$ cat config.mk
export PLATFORM = ihp-sg13g2
export DESIGN_NAME = alu_src_arbiter
export DESIGN_NICKNAME = d
export VERILOG_FILES = /design/src/rtl/alu_src_arbiter.sv
export SDC_FILE = /design/constraint.sdc
export NUM_CORES = 1
export LEC_CHECK = 0
export BUFFER_PORTS_ARGS = -buffer_cell sg13g2_buf_2
export CORE_MARGIN = 25
export CORE_UTILIZATION = 51
export DETAILED_ROUTE_END_ITERATION = 8
export PLACE_DENSITY = 0.84
export SYNTH_ARGS = -nofsm -noshare
export SYNTH_HDL_FRONTEND = slang
export SYNTH_SLANG_ARGS = --single-unit
$ cat constraint.sdc
create_clock -name clk -period 3.8 [get_ports clk]
set_input_delay 1.14 -clock clk [delete_from_list [all_inputs] [get_ports clk]]
set_output_delay 1.14 -clock clk [all_outputs]
set_load 0.01 [all_outputs]
$ cat src/rtl/alu_src_arbiter.sv
// alu_src_arbiter
//   Arbitrates eight WIDTH-bit sources (A=0 .. H=7) onto one registered
//   output word with valid/ready handshaking. A source is granted by
//   capturing its data into out_data. The granted source sees a one-cycle
//   ack pulse, and sel reports its index to the downstream 8-to-1 mux.
//   The arbitration is round-robin by default.
//   Define ALU_SRC_ARBITER_FIXED_PRI_EN to build fixed priority instead.
//   In that build the lowest eligible index wins and there is no rotating
//   pointer.
//
// Ports
//   clk        in   clock, all state on rising edge
//   rst        in   asynchronous active-high reset
//   req[7:0]   in   request per source
//   din        in   8*WIDTH source data, source i at din[i*WIDTH +: WIDTH]
//   ack[7:0]   out  one-hot one-cycle pulse, source i captured
//   sel[2:0]   out  index of the last captured source
//   out_valid  out  out_data holds an unconsumed word
//   out_data   out  captured word
//   out_ready  in   consumer accepts out_data this cycle

module alu_src_arbiter #(
  parameter int WIDTH = 32
) (
  input  logic               clk,
  input  logic               rst,
  input  logic [7:0]         req,
  input  logic [8*WIDTH-1:0] din,
  output logic [7:0]         ack,
  output logic [2:0]         sel,
  output logic               out_valid,
  output logic [WIDTH-1:0]   out_data,
  input  logic               out_ready
);

  typedef enum logic {
    EMPTY = 1'b0,
    FULL  = 1'b1
  } state_t;

  state_t             state_r, state_s;
  logic [7:0]         ack_r, ack_s;
  logic [2:0]         sel_r, sel_s;
  logic [WIDTH-1:0]   data_r, data_s;
  logic [7:0]         elig_s;
  logic [2:0]         base_s;
  logic [2:0]         scan_idx_s;
  logic [2:0]         win_s;
  logic               found_s;
  logic               capture_s;
  logic [WIDTH-1:0]   src_s [8];

  // Split the flat data bus into one slice per source.
  for (genvar g = 0; g < 8; g++) begin : g_src
    assign src_s[g] = din[g*WIDTH +: WIDTH];
  end

  // A source whose ack is high this cycle cannot be granted again.
  // This keeps a held request from being captured twice.
  assign elig_s = req & ~ack_r;

`ifdef ALU_SRC_ARBITER_FIXED_PRI_EN
  // The scan always starts at source A, so the lowest index wins.
  assign base_s = 3'd0;
`else
  logic [2:0] ptr_r, ptr_s;

  assign base_s = ptr_r;

  // The pointer moves past the winner only when a capture happens.
  always_comb begin
    ptr_s = ptr_r;
    if (capture_s) begin
      ptr_s = win_s + 3'd1;
    end else begin
      ptr_s = ptr_r;
    end
  end

  // Round-robin pointer register.
  always_ff @(posedge clk or posedge rst) begin
    if (rst) begin
      ptr_r <= 3'd0;
    end else begin
      ptr_r <= ptr_s;
    end
  end
`endif

  // Find the first eligible source, scanning upward from base_s.
  // The 3-bit index add wraps from 7 back to 0.
  always_comb begin
    found_s    = 1'b0;
    win_s      = 3'd0;
    scan_idx_s = 3'd0;
    for (int k = 0; k < 8; k++) begin
      scan_idx_s = base_s + k[2:0];
      if (!found_s && elig_s[scan_idx_s]) begin
        found_s = 1'b1;
        win_s   = scan_idx_s;
      end else begin
        found_s = found_s;
      end
    end
  end

  // A new word may enter when the slot is empty or is being drained now.
  assign capture_s = found_s && ((state_r == EMPTY) || out_ready);

  // FSM next state and the captured-word / ack datapath.
  always_comb begin
    state_s = state_r;
    ack_s   = 8'd0;
    sel_s   = sel_r;
    data_s  = data_r;
    case (state_r)
      EMPTY: begin
        if (capture_s) begin
          state_s = FULL;
        end else begin
          state_s = EMPTY;
        end
      end
      FULL: begin
        if (capture_s) begin
          state_s = FULL;
        end else if (out_ready) begin
          state_s = EMPTY;
        end else begin
          state_s = FULL;
        end
      end
      default: begin
        state_s = EMPTY;
      end
    endcase
    if (capture_s) begin
      ack_s  = 8'd1 << win_s;
      sel_s  = win_s;
      data_s = src_s[win_s];
    end else begin
      ack_s  = 8'd0;
    end
  end

  // FSM state register and registered outputs.
  always_ff @(posedge clk or posedge rst) begin
    if (rst) begin
      state_r <= EMPTY;
      ack_r   <= 8'd0;
      sel_r   <= 3'd0;
      data_r  <= '0;
    end else begin
      state_r <= state_s;
      ack_r   <= ack_s;
      sel_r   <= sel_s;
      data_r  <= data_s;
    end
  end

  assign ack       = ack_r;
  assign sel       = sel_r;
  assign out_data  = data_r;
  assign out_valid = (state_r == FULL);

endmodule

Yosys cells after proc, flatten, opt, wreduce, memory -nomap -nowiden --
Cells that the tools add are included.
Storage, ports and cells: flip-flop bits (word level) 47, input port bits 267, output and inout port bits 44, logic and storage cells 83
Cells by class: add/subtract/negate cells 8, $lt $le $gt $ge 9, bitwise operators 4, reduce and logical (&&, ||, !) cells 16, shift operators 1, multiplexer cells 40
Operators by type and width (count):
- 32-bit binary-select mux with 3-bit select | 1
- 32-bit two-way mux | 2
- 3-bit by 4-bit < comparator with 1-bit output (second input constant) | 8
- 1-bit binary-select mux with 3-bit select | 8
- 3-bit two-way mux | 8
- 1-bit two-way mux | 19
- 3-bit adder (second input constant) | 4
- 8-bit bitwise AND | 1
- 1-bit logical AND | 8
- 8-bit two-way mux | 1
- 8-bit inverter | 1
- 1-bit by 3-bit << shifter with 8-bit output (first input constant) | 1
- 1-bit logical NOT | 7
- 3-bit by 1-bit adder with 3-bit output (second input constant) | 2
- 3-bit by 2-bit adder with 3-bit output (second input constant) | 2
- 4-bit >= comparator (second input constant) | 1
- 3-bit inverter with 4-bit output | 1
- 1-bit case mux with 2 select lines | 1
- 1-bit logical OR | 1
- 1-bit inverter | 1

Logic depth before layout (Yosys ltp) --
word-level depth 30, gate-level depth with buffers 17, mapped depth without buffers 11

Least setup slack after synthesis --
OpenSTA, ideal clock, no wires.
path kind input to register, start input port req[7], end register data_r[24] (netlist: out_data[24]), slack 0.964 ns, stages 13, arrival time 2.712 ns, buffers on the path 3, library setup time 0.124 ns, cells stage by stage nor2b_1 -> mux4_1 -> mux2_1 -> buf_8 -> a221oi_1 -> nand4_1 -> and2_1 -> a22oi_1 -> buf_8 -> buf_4 -> mux4_1 -> a22oi_1 -> o21ai_1
On the way: longest elaborated chain between the ends 29, elaborated cells between the ends (all ways) 52, those cells by class mux (35); bitwise (2); reduce/logical (15)
RTL lines:
- start: declaration | line 27 | input logic [7:0] req,
- 8-bit bitwise AND (*) | line 60 | assign elig_s = req & ~ack_r;
- 1-bit binary-select mux with 3-bit select | line 98 | if (!found_s && elig_s[scan_idx_s]) begin
- 1-bit two-way mux (not written as such) | line 98
- 1-bit two-way mux | line 98
- 1-bit logical NOT | line 98
- 1-bit logical AND | line 98
- 1-bit two-way mux | line 98
- 1-bit logical NOT | line 98
- (+12 left out)
- 1-bit logical AND | line 98
- 1-bit two-way mux | line 98
- 1-bit logical NOT | line 98
- 1-bit logical AND | line 98
- 3-bit two-way mux | line 98
- 3-bit inverter with 4-bit output (not written as such) | line 140 | data_s = src_s[win_s];
- 32-bit binary-select mux with 3-bit select | line 140
- 32-bit two-way mux (not written as such) (2 in series) | line 140
- end signal: assignment | line 157 | data_r <= data_s;
- end: declaration | line 44 | logic [WIDTH-1:0] data_r, data_s;
Mark *: on every way between the ends. The rest lies on a longest branch, timed or not. The select of a mux whose other input is x is not followed. A chain may end at the register's enable or synchronous reset.

Worst setup path in the final report --
start input port req[7], end register data_r[20] (netlist: out_data[20])
Same word-level chain as after synthesis.

==> impl_summary.txt <==
----------------------------------------------------
[Worst setup path]
  Delay of the slowest critical-path stage ... 0.28 ns
  Required time worst endpoint ... 3.92 ns
  Data arrival time of the critical path ... 3.54 ns
  Start-to-end type of the worst setup path ... input pin to register
  Top fanout value on the critical path ... 8
  R2R depth ... 15
  Critical Path Slowest Stage Cell ... and2_1
  Most frequent cell on the critical path ... o21ai_1
  Worst path cell trace ... buf_2 -> nor2b_1 -> mux4_1 -> mux2_1 -> a21oi_1 -> o21ai_1 -> a221oi_1 -> o21ai_1 -> and2_1 -> buf_8 -> buf_1 -> buf_1 -> mux4_1 -> a22oi_1 -> o21ai_1
  Worst Setup End Kind ... register
  Kind of start point of the critical path ... input pin

[Placement]
  Instance area at placement ... 11,200 um^2
  Half-perimeter wire length after detailed placement ... 27.5 mm
  Total of buffers placed on input and output ports ... 310
  Final RePlAce weighted congestion ... 0.653
  Placed Cells incl. Taps ... 799

[Routing]
  Routed vias ... 5,365
  Detailed Route WL ... 30.9 mm
  Drt drc ... 0
  Pre-Repair DR Iteration Count ... 5
  Drt via density ... 6.63
  DRT antenna net count ... 0
  Avg WL per Cell ... 38.2 um
  DR iter-0 viols ... 503

[Worst hold path]
  Hold-critical path depth ... 2
  Worst min-delay path category ... register to register

[Global routing]
  Aggregate global routing overflow ... 0
  Wire length of the first global-routing pass ... 44.2 mm
  Vias in the first global route ... 5,469
  Tot GR Track Use ... 12.3%
  Maximum number of pins on one net before global-route repair ... 9
  Number of antenna violations at the first check in global routing ... 0

[STA]
  Relative slew slack ... 86.6%
  Final setup violation count ... 0
  Hold violation total from the final report ... 0
  Setup total negative slack ... 0 ns
  Final worst clock skew ... 0.00524 ns
  Least-Margin Pin Slew ... 0.335 ns
  Max-fanout violation count ... 0
  Max-slew violation count ... 0
  Peak clock frequency supported by timing ... 0.292 GHz
  Final Critical Period ... 3.42 ns
  Post-route fraction of the period consumed by the critical path ... 90.1%
  Unrepaired setup endpoints after global routing ... false

[CTS]
  Insertion delay of the later-clocked pin in the worst-skew pair ... 0.24 ns
  Number of buffers on the longest clock path ... 2
  Clock H-tree levels ... 3
  TritonCTS clock tree ... done
  Sinks on Clock Net ... 47
  Clock slew at reported path FFs ... 0.04 ns
  CTS Root Cell ... buf_4
  Number of gates resized after CTS ... 0
  Setup fix buffers added after clock tree synthesis ... 0
  Number of hold buffers added after cts ... 0
  Total CTS buffers ... 9

[Floorplanning]
  Tapcells ... 0
  Full die area ... 32,500 um^2
  Boundary pin count ... 311
  Number of rows in the core area ... 34
  Overall die width ... 180 um
  Overall die height ... 180 um
  Starting utilization of the core area ... 52.0%
  Placeable core region ... 16,700 um^2

[Yosys]
  Synthesized cell area ... 8670 um^2
  Avg Cell Area, Syn ... 18.4 um^2
  Xor/xnor share of the synthesized area ... 0.670%
  Fraction of synthesized area in multiplexers ... 33.1%
  Post-synth cell types ... 33
  Gate count after technology mapping ... 470
  Largest cells by area after synthesis ... mux4_1 28%, dfrbpq_1 27%, mux2_1 5.4%, o21ai_1 4.7%, a22oi_1 3.3%
  Synth warnings ... 1
  Most area-hungry cell type in the Yosys netlist ... mux4_1
  Simple-gate share of the synthesized area ... 17.9%
  Synthesis-stage register bit count ... 47
  Share of the synthesized area in the top cell type ... 27.7%
  Part of the Yosys area used for sequential elements ... 26.6%
  Area fraction in compound gates after synthesis ... 10.9%
  Largest family of logic cells by synthesized area ... multiplexers
  Syn nets ... 737
  Most instantiated flip-flop cell in the synthesis netlist ... dfrbpq_1

[Final layout]
  Layout cell share with drive strength beyond 1 ... 43.4%
  Count of inserted antenna diode cells ... 0
  Area added between synthesis and finish ... 31.2%
  Final cell area excluding filler cells ... 11,400 um^2
  Final instance count without filler cells ... 809
  Final net count ... 1,077

[Flow run]
  Max capacitance violation total ... 0

[Status]
  Result of the run ... finished, final reports clean

----------------------------------------------------
[worst paths after layout]
kind                                    from           end  slack (ns)
worst max-delay path                  req[7]  out_data[20]        0.38
worst min-delay path            out_data[26]  out_data[26]        0.31
worst max register to register     base_s[0]  out_data[20]        0.74
worst min register to register  out_data[26]  out_data[26]        0.31
max in group asynchronous                rst        ack[7]        1.76
min in group asynchronous                rst  out_data[11]        1.24
[per-stage QoR]
stage	hold slack (ns)	util, %	worst slack [ns]
2_1_floorplan	0.303	-	0.964
3_3_place_gp	0.290	67.4	0.454
4_1_cts	0.307	68.3	0.409
3_5_place_dp	0.293	67.5	0.154
6_report	0.306	68.3	0.377
5_1_grt	0.325	68.3	0.225
[critical path, delay by kind of cell]
family	cells	cell delay [ns]
compound gates	6	0.67
mux	3	0.63
buf+inv	4	0.62
simple gates	2	0.49
[Yosys cell counts (all sizes together), types with 2 or more instances]
master   n
mux4    63
dfrbpq  47
buf     46
o21ai   45
nor2    37
inv     30
a22oi   26
mux2    26
nand2   24
nand2b  24
nor2b   18
a21oi   12
nor4    12
and2    10
nand3   10
nand4   10
nor3     7
a21o     6
a221oi   5
or2      5
xnor2    4
and3     2
[layout make-up]
type	instances	area, um^2
timing repair buffer	375	3320
sequential	47	2300
clock inverter	1	5.44
multi-input combinational	347	5430
clock buffer	9	131
fill	818	5280
inverter	30	185
[cells by family (layout without fill, tap and decap cells)]
logic type,after synthesis,in the layout
and+or+nand+nor,160,160
AOI/OAI and AO/OA,94,94
muxes,89,89
buffers and inverters,76,415
DFF,47,47
xor gates and xnor gates,4,4
[state kept, by name, indices dropped and copies added (netlist names)]
| signal | count |
|---|---|
| out_data | 32 |
| ack | 8 |
| sel | 3 |
| out_valid | 1 |
| base_s | 3 |
[metal layers]
| metal | vias to the layer above | GRT usage [%] | routed length, um |
|---|---|---|---|
| Metal5 | - | 0 | 3 |
| Metal4 | 2 | 0.486 | 1500 |
| Metal3 | 245 | 17.1 | 12200 |
| Metal2 | 2571 | 33.4 | 17200 |
| Metal1 | 2547 | - | - |
[layout by cell type, fill, tap and decap left out]
cell / instances
inv_2: 2
nor2_1: 25
nor2_2: 12
inv_8: 1
a21o_1: 6
buf_2: 313
a221oi_1: 5
and3_1: 2
xnor2_1: 4
buf_8: 2
dfrbpq_1: 47
or3_1: 1
nand2b_1: 24
o21ai_1: 45
inv_4: 1
buf_1: 60
inv_1: 27
mux4_1: 63
and2_1: 10
nand3_1: 10
buf_4: 9
nor4_2: 10
or2_1: 5
a21oi_1: 12
nand2_1: 24
nand4_1: 10
nor3_1: 7
nor4_1: 2
a22oi_1: 26
nor2b_2: 1
mux2_1: 26
nor2b_1: 17
Power is left out: the tool's default activity adds up to more than one toggle a clock period on the data nets, which glitch-free logic cannot reach.
